`config.mk`:
```
export PLATFORM = asap7
export DESIGN_NAME = addsub_pipe_flat
export DESIGN_NICKNAME = d
export VERILOG_FILES = /design/src/rtl/addsub_if.sv /design/src/rtl/addsub_pipe.sv /design/src/flat_wrapper.sv
export SDC_FILE = /design/constraint.sdc
export NUM_CORES = 1
export LEC_CHECK = 0
export BUFFER_PORTS_ARGS = -buffer_cell BUFx2_ASAP7_75t_R
export CORE_ASPECT_RATIO = 0.75
export CORE_MARGIN = 1
export CORE_UTILIZATION = 50
export CORNER = TC
export CTS_CLUSTER_DIAMETER = 15
export DETAILED_ROUTE_END_ITERATION = 8
export GPL_ROUTABILITY_DRIVEN = 0
export PLACE_DENSITY = 0.75
export SYNTH_ARGS = -nofsm -noshare
export SYNTH_HDL_FRONTEND = slang
export SYNTH_SLANG_ARGS = --single-unit
export TNS_END_PERCENT = 10
```
`constraint.sdc`:
```
# times in ps, capacitances in fF
create_clock -name clk -period 510 [get_ports clk]
set_clock_uncertainty 20 [all_clocks]
set_input_delay 102 -clock clk [delete_from_list [all_inputs] [get_ports clk]]
set_output_delay 102 -clock clk [all_outputs]
set_load 1 [all_outputs]
```
`src/rtl/addsub_if.sv`:
```
// Operand/result handshake bundle for addsub_pipe, including the sticky overflow status and its clear.
// The slave modport is the adder's view; the master modport is the producer/consumer side.
interface addsub_if #(
   parameter int W = 8
);
   logic         in_valid;
   logic         in_ready;
   logic [W-1:0] a;
   logic [W-1:0] b;
   logic         sub;
   logic         out_valid;
   logic         out_ready;
   logic [W-1:0] s;
   logic         cout;
   logic         ovf;
   logic         ovf_sticky;
   logic         ovf_clr;

   modport master (
      output in_valid, a, b, sub, out_ready, ovf_clr,
      input  in_ready, out_valid, s, cout, ovf, ovf_sticky
   );

   modport slave (
      input  in_valid, a, b, sub, out_ready, ovf_clr,
      output in_ready, out_valid, s, cout, ovf, ovf_sticky
   );
endinterface

```
`src/rtl/addsub_pipe.sv`:
```
// Pipelined W-bit adder-subtractor, one SEG-bit carry-chained segment per stage, valid/ready on both sides.
// Optional build macro SAT_EN clamps overflowing results to the signed limit instead of wrapping.
module addsub_pipe #(
   parameter int W   = 8,
   parameter int SEG = 4
) (
   input  logic    clk,
   input  logic    rst_n,
   addsub_if.slave io
);
   localparam int STAGES = W / SEG;
   localparam int LAST   = STAGES - 1;

   // Per-stage pipeline state: operands travel alongside the partial sum.
   logic         st_v   [STAGES];
   logic [W-1:0] st_a   [STAGES];
   logic [W-1:0] st_bx  [STAGES];
   logic [W-1:0] st_sum [STAGES];
   logic         st_c   [STAGES];

   logic adv;
   assign adv         = !st_v[LAST] || io.out_ready;
   assign io.in_ready = adv;

   generate
      for (genvar gi = 0; gi < STAGES; gi++) begin : g_stage
         logic         v_in;
         logic [W-1:0] a_in;
         logic [W-1:0] bx_in;
         logic [W-1:0] sum_in;
         logic         c_in;
         logic [SEG:0] seg_sum;
         logic [W-1:0] sum_next;

         logic         v_reg;
         logic [W-1:0] a_reg;
         logic [W-1:0] bx_reg;
         logic [W-1:0] sum_reg;
         logic         c_reg;

         if (gi == 0) begin : g_head
            // Subtraction is A + ~B + 1; the +1 enters as stage 0's carry-in.
            assign v_in   = io.in_valid;
            assign a_in   = io.a;
            assign bx_in  = io.b ^ {W{io.sub}};
            assign sum_in = '0;
            assign c_in   = io.sub;
         end else begin : g_body
            assign v_in   = st_v[gi-1];
            assign a_in   = st_a[gi-1];
            assign bx_in  = st_bx[gi-1];
            assign sum_in = st_sum[gi-1];
            assign c_in   = st_c[gi-1];
         end

         always_comb begin
            seg_sum  = {1'b0, a_in[gi*SEG +: SEG]} + {1'b0, bx_in[gi*SEG +: SEG]}
                     + {{SEG{1'b0}}, c_in};
            sum_next = sum_in;
            sum_next[gi*SEG +: SEG] = seg_sum[SEG-1:0];
         end

         always_ff @(posedge clk) begin
            if (!rst_n) begin
               v_reg   <= 1'b0;
               a_reg   <= '0;
               bx_reg  <= '0;
               sum_reg <= '0;
               c_reg   <= 1'b0;
            end else if (adv) begin
               v_reg   <= v_in;
               a_reg   <= a_in;
               bx_reg  <= bx_in;
               sum_reg <= sum_next;
               c_reg   <= seg_sum[SEG];
            end
         end

         assign st_v[gi]   = v_reg;
         assign st_a[gi]   = a_reg;
         assign st_bx[gi]  = bx_reg;
         assign st_sum[gi] = sum_reg;
         assign st_c[gi]   = c_reg;
      end
   endgenerate

   logic [W-1:0] sum_out;
   logic         carry_msb;
   logic         ovf_out;
   logic         ovf_sticky_reg;

   // Carry into the MSB is recovered from the MSB's sum bit and its two addend bits.
   assign sum_out   = st_sum[LAST];
   assign carry_msb = sum_out[W-1] ^ st_a[LAST][W-1] ^ st_bx[LAST][W-1];
   assign ovf_out   = carry_msb ^ st_c[LAST];

   assign io.out_valid  = st_v[LAST];
   assign io.cout       = st_c[LAST];
   assign io.ovf        = ovf_out;
   assign io.ovf_sticky = ovf_sticky_reg;

`ifdef SAT_EN
   always_comb begin
      io.s = sum_out;
      if (ovf_out) begin
         io.s = st_a[LAST][W-1] ? {1'b1, {(W-1){1'b0}}} : {1'b0, {(W-1){1'b1}}};
      end
   end
`else
   assign io.s = sum_out;
`endif

   // A delivered overflow beat takes priority over a simultaneous clear.
   always_ff @(posedge clk) begin
      if (!rst_n) begin
         ovf_sticky_reg <= 1'b0;
      end else if (st_v[LAST] && io.out_ready && ovf_out) begin
         ovf_sticky_reg <= 1'b1;
      end else if (io.ovf_clr) begin
         ovf_sticky_reg <= 1'b0;
      end
   end
endmodule

```
`src/flat_wrapper.sv`:
```
// flat-port wrapper written by rule: the top's interface ports become plain ports
module addsub_pipe_flat 
#(
   parameter int W   = 8,
   parameter int SEG = 4
)
  (clk, rst_n, io_in_valid, io_a, io_b, io_sub, io_out_ready, io_ovf_clr, io_in_ready, io_out_valid, io_s, io_cout, io_ovf, io_ovf_sticky);
  addsub_if #(.W(W)) io_i ();
  input  logic clk;
  input  logic rst_n;
  input wire logic [$bits(io_i.in_valid)-1:0] io_in_valid;
  input wire logic [$bits(io_i.a)-1:0] io_a;
  input wire logic [$bits(io_i.b)-1:0] io_b;
  input wire logic [$bits(io_i.sub)-1:0] io_sub;
  input wire logic [$bits(io_i.out_ready)-1:0] io_out_ready;
  input wire logic [$bits(io_i.ovf_clr)-1:0] io_ovf_clr;
  output wire logic [$bits(io_i.in_ready)-1:0] io_in_ready;
  output wire logic [$bits(io_i.out_valid)-1:0] io_out_valid;
  output wire logic [$bits(io_i.s)-1:0] io_s;
  output wire logic [$bits(io_i.cout)-1:0] io_cout;
  output wire logic [$bits(io_i.ovf)-1:0] io_ovf;
  output wire logic [$bits(io_i.ovf_sticky)-1:0] io_ovf_sticky;
  assign io_i.in_valid = io_in_valid;
  assign io_i.a = io_a;
  assign io_i.b = io_b;
  assign io_i.sub = io_sub;
  assign io_i.out_ready = io_out_ready;
  assign io_i.ovf_clr = io_ovf_clr;
  assign io_in_ready = io_i.in_ready;
  assign io_out_valid = io_i.out_valid;
  assign io_s = io_i.s;
  assign io_cout = io_i.cout;
  assign io_ovf = io_i.ovf;
  assign io_ovf_sticky = io_i.ovf_sticky;
  addsub_pipe #(.W(W), .SEG(SEG)) u_core (.clk(clk), .rst_n(rst_n), .io(io_i));
endmodule
```
# Word level (Yosys, flattened, before mapping)
# Index checks and enable logic that the tools add are counted.
# totals
in_bits,22
word_cells,26
register_bits,49
# op_classes
muxes,2
bitwise,4
add_sub_neg,4
reduce_logical,5
# ops
op,n
$add A4 B4 Y5,2
$add A5 B1 Y5,2
$xor A8 B8 Y8,1
$xor A1 B1 Y1,3
$logic_and A1 B1 Y1,2
$mux W1,2
$reduce_bool A2 Y1,1
$logic_not A1 Y1,1
$logic_or A1 B1 Y1,1

# Longest topological paths before layout
# Gate-level depths: netlist of the first run.
# logic_depth
word_depth,5
mapped_depth,8

# Least setup slack after synthesis of the first run
# No wires, ideal clock.
# synth_timing
path_type,input to output
startpoint,input port io_out_ready
endpoint,output port io_in_ready
arrival_time_ps,194.9
n_path_buf,2
required_ps,388.0
slack_ps,193.1
cell_stages,4
path_cell_list,NOR2x2 -> INVx1 -> BUFx2 -> BUFx3
# synth_via
elab_chain_cells,1
# synth_rtl
element,line_no,rtl
start: declaration,flat_wrapper.sv:15,input wire logic [$bits(io_i.out_ready)-1:0] io_out_ready;
$logic_or A1 B1 Y1,addsub_pipe.sv:22,assign adv = !st_v[LAST] || io.out_ready;
end: declaration,flat_wrapper.sv:17,output wire logic [$bits(io_i.in_ready)-1:0] io_in_ready;
# No other way between the ends.

# Worst setup path after layout of the first run
# layout_timing
startpoint,"register u_core.g_stage[1].v_reg, in the netlist u_core.io.out_valid"
endpoint,output port io_in_ready
# layout_via
elab_chain_cells,2
# layout_rtl
element,line_no,rtl
start: declaration,addsub_pipe.sv:35,logic v_reg;
start signal: assignment,addsub_pipe.sv:71,v_reg <= v_in;
$logic_not A1 Y1,addsub_pipe.sv:22,
$logic_or A1 B1 Y1,addsub_pipe.sv:22,
# No other way between the ends.

==> key figures, run 1 <==
Drt
  • 1st-pass router iterations: 2
  • Routed length on M4: 37 um
  • DR WL/cell: 1.44 um
  • DR iter-0 viols: 26
  • ANT nets after route: 0
  • DRC Markers: 0
  • M2 Routed Length: 125 um
  • Routed vias/inst: 5.93
  • Routed via count: 1,400
  • Drt total wl: 340 um
  • DR WL M3: 155 um

Pwr
  • Leak: 19.7 nW
  • Sw frac: 27.9%
  • Peak supply drop: 0.00170 V
  • Share of power burned in combinational logic: 31.5%
  • Pint: 105 uW
  • Overall Power: 146 uW
  • Clk network pwr share: 17.7%
  • NetSw: 40.7 uW
  • Sequential Power Share: 50.8%
  • Pwr Density: 5840 nW/um2

Synth
  • Yosys top cell area share: 36.2%
  • Mapped Cells: 166
  • Mapped Avg Cell Area: 0.131 um2
  • Post-synthesis sequential area ratio: 36.2%
  • Yosys cell types: 26
  • Most frequent cell after synthesis: INVx1
  • Post-synth top cells: INVx1, DFFHQNx1, OA211x2, NAND2x1
  • Mapped Area: 21.7 um2
  • Largest area contributor in the synthesized netlist: DFFHQNx1
  • Top_reg_cell synth: DFFHQNx1
  • Yosys warns: 1
  • Synth area leaders: DFFHQNx1, OA211x2, NAND2x1
  • Post-synth ARST share: 0%
  • Syn_nets: 192
  • FF+latch count, synth: 27

Job
  • Max-cap check violation count: 0

Floorplan
  • # IOs: 35
  • Core area: 40.8 um2
  • Chip Width: 9.61 um
  • Chip height: 7.71 um
  • Die ar.: 74.1 um2
  • Row cnt: 20
  • Initial core utilization: 53.2%

CTS
  • CTS tree: built
  • Max Root-Sink Buffers: 2
  • Post-CTS Resized: 0
  • H-Tree Depth: 1
  • Hold buffers post-CTS: 0
  • Num CTS Buffers: 3
  • Root Buffer: BUFx2
  • Clk sinks: 27
  • Post-CTS Setup Bufs: 0
  • Clock latency on the worst-skew pair: 50 ps
  • Clk pin slew, worst setup/hold paths: 43 ps

Layout
  • Design Area, Final: 25.0 um2
  • Share of cells above drive strength 1: 51.0%
  • Max reg flops: 8
  • Final Net Count: 223
  • Synthesis-to-layout area growth: 15.1%
  • ANT cells: 0

Critical path
  • Reg2Reg Capture Point: u_core.io.s[7]
  • CP Launch Type: register
  • Kind of critical path: reg -> out
  • R2r worst-path depth: 8
  • Endpoint type of the worst setup path: output port
  • Worst path required time: 388 ps
  • R2R Setup Slk: 198 ps
  • CP max FO: 26
  • RR Startpoint: u_core.g_stage[0].bx_reg[4]
  • Data arrival time of the critical path: 228 ps

Min path
  • Hold Path Depth: 2
  • Worst min-delay path class: reg -> reg
  • Hold Path Origin: u_core.g_stage[0].v_reg
  • Min-Delay Endpoint: u_core.io.out_valid

Placement
  • Dpl hpwl: 265 um
  • Area post-placement: 24.7 um2
  • IO buf count: 34

STA
  • Final period util: 68.7%
  • RSZ-0062 raised after global routing: false
  • Setup violations, final: 0
  • Worst rel slew slack: 69.7%
  • Setup TNS: 0 ps
  • Final hold viol count: 0
  • Pins over their slew limit: 0
  • Fmax: 2.85 GHz
  • Minimum clock period: 350 ps
  • Worst-margin pin slew: 97.1 ps

Outcome
  • Status: finished, final reports clean

Global routing
  • GRT Total Usage: 5.94%
  • Vias in the first global route: 1,441
  • Total global routing overflow: 0
  • Pin count of the biggest net entering global routing: 29
  • First-pass GRT wire length: 572 um
[how the worst max path moves through the flow]
| stage | from | endpoint | slack [ps] | cells after the start |
|---|---|---|---|---|
| 2_1_floorplan | io_out_ready | io_in_ready | 193 | 4 |
| 3_3_place_gp | io_out_ready | u_core.g_stage[0].sum_reg[3] | 164 | 7 |
| 3_5_place_dp | io_out_ready | u_core.g_stage[0].sum_reg[3] | 161 | 7 |
| 4_1_cts | u_core.io.out_valid | io_in_ready | 161 | 3 |
| 5_1_grt | u_core.io.out_valid | io_in_ready | 150 | 3 |
| 6_report | u_core.io.out_valid | io_in_ready | 160 | 3 |
[layout by cell type (no fill, tap or decap)]
cell type / Yosys / final
AND2x2: 8 / 8
AND3x1: 1 / 1
AND4x1: 1 / 1
AO21x1: 6 / 6
AO221x1: 3 / 3
AO31x2: 1 / 1
AO32x1: 1 / 1
AOI221x1: 1 / 1
BUFx2: 7 / 38
BUFx3: 1 / 1
DFFHQNx1: 27 / 27
FAx1: 4 / 4
INVx1: 31 / 31
INVx3: 1 / 1
MAJx2: 2 / 2
NAND2x1: 18 / 18
NOR2x2: 1 / 1
OA211x2: 23 / 23
OA21x2: 4 / 4
OA22x2: 1 / 1
OAI22x1: 1 / 1
OR2x2: 4 / 4
OR3x1: 2 / 2
XNOR2x2: 8 / 8
XOR2x2: 8 / 8
[layer usage]
layer | track usage [%] | up-vias | part of all wire [%]
M3 | 11.5 | 83 | 46
M2 | 12.2 | 702 | 37
M4 | 3.28 | 23 | 11
M6 | 0 | 0 | 0
M1 | - | 592 | -
M7 | 0 | - | 0
M5 | 2.14 | 0 | 6.2
[power by group through the flow]
stage / clock (mW) / combinational (mW) / sequential (mW)
global route: 0.0278 / 0.0482 / 0.0745
global placement: 0 / 0.0457 / 0.0769
CTS: 0.0266 / 0.0464 / 0.0742
floorplan: 0 / 0.0366 / 0.0766
detailed placement: 0 / 0.0462 / 0.0770
finish: 0.0259 / 0.0460 / 0.0742
[cells by family (layout without fill, tap and decap cells)]
logic type,after synthesis,in the layout,synth area share (%)
compound gates,41,41,22.6
buf+inv,41,71,10.0
simple gates,35,35,14.4
flops,27,27,36.2
xor+xnor,16,16,11.8
fa+ha+maj,6,6,4.97
[critical path, cell delays in order, from the launching register on]
cell	delay, ps
DFFHQNx1	71
NOR2x2	53
INVx1	24
BUFx2	26
[layout make-up]
class                           count  area, um2
Timing Repair Buffer               35       2.57
Multi-Input combinational cell     98       11.7
Inverter                           32       1.43
Fill cell                         229       15.8
Tap cell                           40       1.17
Clock buffer                        4      0.292
Sequential cell                    27       7.87
[metrics by stage]
stage | hold WS [ps] | worst slack, ps | util, % | cells
3_3_place_gp | 47.4 | 164 | 60.5 | 232
3_5_place_dp | 47.4 | 161 | 60.5 | 232
2_1_floorplan | 46.1 | 193 | - | 166
5_1_grt | 51.5 | 150 | 61.3 | 236
4_1_cts | 45.9 | 161 | 61.3 | 236
6_report | 46.4 | 160 | 61.3 | 236
No activity file was read; power rests on OpenSTA's default activity.
==> run 2: changes to the inputs <==
Settings changed: ABC_AREA set to 1, CORE_UTILIZATION 50 to 49, PLACE_DENSITY 0.75 to 0.77.
Clock period 510 ps to 280 ps, I/O delays scaled along.
==> key figures, run 2 <==
Drt
  • 1st-pass router iterations: 2
  • Routed via count: 1,398
  • M2 Routed Length: 130 um
  • Routed length on M4: 32 um
  • DR WL/cell: 1.55 um
  • Routed vias/inst: 6.00
  • Drt total wl: 361 um
  • DRC Markers: 0
  • DR iter-0 viols: 6
  • DR WL M3: 176 um
  • ANT nets after route: 0

Critical path
  • CP bufs+invs: 1
  • Kind of critical path: reg -> out
  • RR Startpoint: u_core.g_stage[0].bx_reg[4]
  • Crit-path slowest cell: DFFHQNx1
  • Crit path to: io_ovf
  • CP Launch Point: u_core.io.s[7]
  • Worst path required time: 204 ps
  • Worst path cell trace: XOR2x2, XOR2x2, BUFx3
  • Endpoint type of the worst setup path: output port
  • Data arrival time of the critical path: 203 ps
  • CP Launch Type: register
  • Worst path depth: 3
  • Max stage delay on crit path: 65 ps
  • CP delay by family, top: XOR/XNOR gates
  • R2r worst-path depth: 6
  • Reg2Reg Capture Point: u_core.io.s[7]
  • Most used cell, CP: XOR2x2
  • CP max FO: 2
  • R2R Setup Slk: 12 ps

Floorplan
  • Core area: 40.5 um2
  • Die ar.: 73.6 um2
  • Chip Width: 9.58 um
  • Chip height: 7.68 um
  • Row cnt: 20
  • # IOs: 35
  • Initial core utilization: 52.1%

Global routing
  • Pin count of the biggest net entering global routing: 30
  • Vias in the first global route: 1,456
  • First-pass GRT wire length: 616 um
  • Total global routing overflow: 0
  • GRT Total Usage: 6.54%

Pwr
  • Leak: 20.5 nW
  • Peak supply drop: 0.00334 V
  • Pwr Density: 12,000 nW/um2

CTS
  • Num CTS Buffers: 3
  • Clk sinks: 27
  • Max Root-Sink Buffers: 2
  • H-Tree Depth: 1
  • Root Buffer: BUFx2
  • Clk pin slew, worst setup/hold paths: 49 ps
  • CTS tree: built
  • Clock latency on the worst-skew pair: 53 ps

Synth
  • Post-synth top cells: DFFHQNx1, INVx1, AOI21x1, AO21x1, OA21x2
  • Synth area leaders: DFFHQNx1, AOI21x1, XOR2x2
  • Top_reg_cell synth: DFFHQNx1
  • Post-synthesis sequential area ratio: 37.3%
  • Yosys cell types: 26
  • Largest area contributor in the synthesized netlist: DFFHQNx1
  • Post-synth ARST share: 0%
  • Yosys warns: 1
  • FF+latch count, synth: 27
  • Mapped Area: 21.1 um2
  • Most frequent cell after synthesis: DFFHQNx1
  • Yosys top cell area share: 37.3%
  • Syn_nets: 179
  • Mapped Cells: 153
  • Mapped Avg Cell Area: 0.138 um2

Outcome
  • Status: finished, final reports clean

Placement
  • IO buf count: 34
  • Dpl hpwl: 282 um
  • Area post-placement: 24.3 um2
  • Inst Count DP: 224

STA
  • Fmax: 3.59 GHz
  • Setup TNS: 0 ps
  • Pins over their slew limit: 0
  • Fin Hold WS: 3.60 ps
  • Final period util: 99.6%
  • Worst-margin pin slew: 121 ps
  • Minimum clock period: 279 ps
  • RSZ-0062 raised after global routing: true
  • Worst rel slew slack: 62.3%
  • Final hold viol count: 0
  • Setup violations, final: 0

Layout
  • Commonest non-fill, non-tap cell in the layout: BUFx2
  • ANT cells: 0
  • Post-Route Utilization: 62.8%
  • Area of the multi-input gates: 11.3 um2
  • Most frequent cells in the layout: BUFx2, DFFHQNx1, AOI21x1
  • Design Area, Final: 25.5 um2
  • Fin cells: 233
  • Max reg flops: 8
  • Fill count: 215
  • Final Net Count: 220
  • Synthesis-to-layout area growth: 20.7%
  • Share of cells above drive strength 1: 44.6%
  • FF/Latch Area: 7.87 um2

Job
  • Max-cap check violation count: 0

Min path
  • Worst min-delay path class: in -> reg
run 2: cell count changes in the layout (fill, tap and decap cells not counted), moves of 10 or more:
cell,change
AO21x1,+10
AOI21x1,+21
OA211x2,-20
INVx1,-11
NAND2x1,-13
BUFx3,+10
run 2: layer usage:
layer	share of wire, %	vias up	GRT usage (%)
M1	-	556	-
M2	36	754	13.4
M3	49	63	13.6
M4	8.9	25	2.57
M5	5.8	0	2.37
M6	0	0	0
M7	0	-	0
run 2: worst min path at each step:
| stage | startpoint | end | slack (ps) | depth (start not counted) |
|---|---|---|---|---|
| final | io_ovf_clr | u_core.io.ovf_sticky | 4 | 3 |
| after global placement | u_core.g_stage[0].sum_reg[0] | u_core.io.s[0] | 31 | 1 |
| after detailed placement | u_core.g_stage[0].sum_reg[1] | u_core.io.s[1] | 32 | 1 |
| after global routing | io_ovf_clr | u_core.io.ovf_sticky | 2 | 3 |
| after CTS | io_ovf_clr | u_core.io.ovf_sticky | 3 | 3 |
| after floorplan | u_core.g_stage[0].sum_reg[0] | u_core.io.s[0] | 30 | 1 |
run 2: kinds of logic (layout without fill, tap and decap cells):
kind of cell	Yosys count	after routing	synth area share [%]
AOI/OAI and AO/OA	56	56	28.1
xor gates and xnor gates	16	16	12.4
adders and majority gates	5	5	4.49
buffers and inverters	32	72	9.12
DFF	27	27	37.3
and+or+nand+nor	17	17	8.50
run 2: tightest hold or removal path: stages:
cell    delay, ps
BUFx2          14
NOR2x1          7
OA21x2         22
run 2: report_power, final:
part | internal, mW | leakage [nW] | switching (mW)
combinational | 0.0460 | 13.5 | 0.0389
clock | 0.0465 | 0.921 | 0.0361
sequential | 0.129 | 6.11 | 0.00848
run 2: metrics by stage:
stage / worst slack, ps / total power, mW
floorplan: 19.9 / 0.204
global placement: 15.5 / 0.220
detailed placement: 0.810 / 0.222
CTS: -0.489 / 0.303
global route: -6.15 / 0.313
finish: 1.20 / 0.305
run 2: layout make-up:
class                           instances  share of cell area [%]
Tap cell                               40                    4.58
Inverter                               24                    4.35
Clock buffer                            4                    2.58
Timing Repair Buffer                   44                    13.2
Sequential cell                        27                    30.9
Multi-Input combinational cell         94                    44.4
run 2: what timing repair did:
item	4_1_cts	5_1_grt
setup buffers	3	2
setup endpoints to repair	2	3
hold buffers	0	0
pin swaps	6	5
gates resized for setup	2	2
==> run 3: changes to the inputs <==
Settings changed: HOLD_SLACK_MARGIN set to 15.0.
==> key figures, run 3 (same netlist as run 2, synthesis figures left out) <==
Placement
  • Post-Place Setup Slack: 0.810 ps
  • Area post-placement: 24.3 um2
  • Dpl hpwl: 282 um
  • Inst Count DP: 224
  • IO buf count: 34

Layout
  • Design Area, Final: 26.3 um2
  • Final Net Count: 231
  • Max reg flops: 8
  • Synthesis-to-layout area growth: 24.5%
  • Fin cells: 244
  • Commonest non-fill, non-tap cell in the layout: BUFx2
  • Fill count: 218
  • Area of the multi-input gates: 11.3 um2
  • FF/Latch Area: 7.87 um2
  • Share of cells above drive strength 1: 47.5%
  • Most frequent cells in the layout: BUFx2, DFFHQNx1, AOI21x1
  • ANT cells: 0

Pwr
  • NetSw: 84.0 uW
  • Sequential Power Share: 44.7%
  • Clk network pwr share: 26.8%
  • Leak: 21.4 nW
  • Pint: 223 uW
  • Sw frac: 27.3%
  • Pwr Density: 11,700 nW/um2
  • Share of power burned in combinational logic: 28.5%
  • Peak supply drop: 0.00334 V

STA
  • Fin Hold WS: 14.8 ps
  • Final worst slack: 1.17 ps
  • Pins over their slew limit: 0
  • Fmax: 3.59 GHz
  • Final period util: 99.6%
  • Worst rel slew slack: 63.1%
  • Setup violations, final: 0
  • Minimum clock period: 279 ps
  • Setup TNS: 0 ps
  • RSZ-0062 raised after global routing: true
  • Worst-margin pin slew: 118 ps
  • Final hold viol count: 0

Drt
  • 1st-pass router iterations: 2
  • ANT nets after route: 0
  • Drt total wl: 369 um
  • Routed via count: 1,446
  • DR iter-0 viols: 8
  • DRC Markers: 0
  • DR WL/cell: 1.51 um
  • Routed vias/inst: 5.93

Global routing
  • Pin count of the biggest net entering global routing: 30
  • GRT Total Usage: 6.80%
  • First-pass GRT wire length: 638 um
  • Vias in the first global route: 1,517
  • Total global routing overflow: 0

Floorplan
  • Row cnt: 20
  • Initial core utilization: 52.1%
  • # IOs: 35
  • Chip Width: 9.58 um
  • Die ar.: 73.6 um2
  • Core area: 40.5 um2
  • Chip height: 7.68 um

Critical path
  • CP max FO: 2
  • Worst path cell trace: XOR2x2, XOR2x2, BUFx3
  • CP Launch Type: register
  • Kind of critical path: reg -> out
  • Data arrival time of the critical path: 203 ps
  • CP Launch Point: u_core.g_stage[1].bx_reg[7]
  • Most used cell, CP: XOR2x2
  • Crit-path slowest cell: DFFHQNx1
  • Worst path required time: 204 ps
  • R2R Setup Slk: 13 ps
  • Endpoint type of the worst setup path: output port
  • RR Startpoint: u_core.g_stage[0].bx_reg[4]
  • Max stage delay on crit path: 65 ps

Job
  • Max-cap check violation count: 0

Min path
  • Hold Path Origin: io_a[3]
  • Worst min-delay path class: in -> reg

CTS
  • Max Root-Sink Buffers: 2
  • Num CTS Buffers: 3
  • CTS tree: built
  • H-Tree Depth: 1
  • Clk pin slew, worst setup/hold paths: 49 ps
  • Clock latency on the worst-skew pair: 53 ps
  • Clk sinks: 27
  • Root Buffer: BUFx2

Outcome
  • Status: finished, final reports clean
[run 3: cell types whose count changed in the layout (fill, tap and decap cells not counted), sizes merged]
cell / change
BUF: +11
[run 3: worst max-delay path, delay by kind of cell, from the launching register on]
kind | cells | cell delay, ps
XOR/XNOR | 2 | 67
buffers and inverters | 1 | 18
flip-flops | 1 | 65
[run 3: power by group through the flow]
stage               registers (mW)  logic (mW)  clock network, mW
global placement             0.142      0.0782                  0
finish                       0.137      0.0877             0.0824
global route                 0.138      0.0921             0.0860
detailed placement           0.143      0.0794                  0
CTS                          0.137      0.0853             0.0828
floorplan                    0.141      0.0626                  0
[run 3: worst paths after layout]
kind	to	cells after the start
max	io_ovf	3
min	u_core.g_stage[0].sum_reg[3]	4
max reg2reg	u_core.io.s[7]	6
min reg2reg	u_core.io.s[2]	1
[run 3: final cells by class]
cell class              count  area share, %
multi-input cells          94           43.0
flip-flops and latches     27           30.0
repair buffers             55           15.9
well taps                  40           4.44
inverters                  24           4.22
clock buffers               4           2.50
[run 3: timing repair]
item | CTS | global route
pin swaps | 6 | 5
setup buffers | 3 | 2
hold buffers | 11 | 0
setup endpoints to repair | 2 | 3
endpoints found under the hold margin | 9 | 0
gates cloned | 0 | 0
gates resized for setup | 2 | 2
[run 3: through the flow]
stage	power, mW	utilization, %
floorplan	0.204	-
global placement	0.220	60.0
detailed placement	0.222	60.0
CTS	0.305	64.3
global route	0.316	64.8
finish	0.307	64.8
[run 3: per-layer routing]
layer / global-route usage (%) / vias up / routed length (um)
M2: 13.8 / 765 / 134
M4: 2.40 / 25 / 31
M3: 14.4 / 78 / 181
M5: 2.49 / 0 / 22
M1: - / 578 / -
M7: 0 / - / 0
M6: 0 / 0 / 0
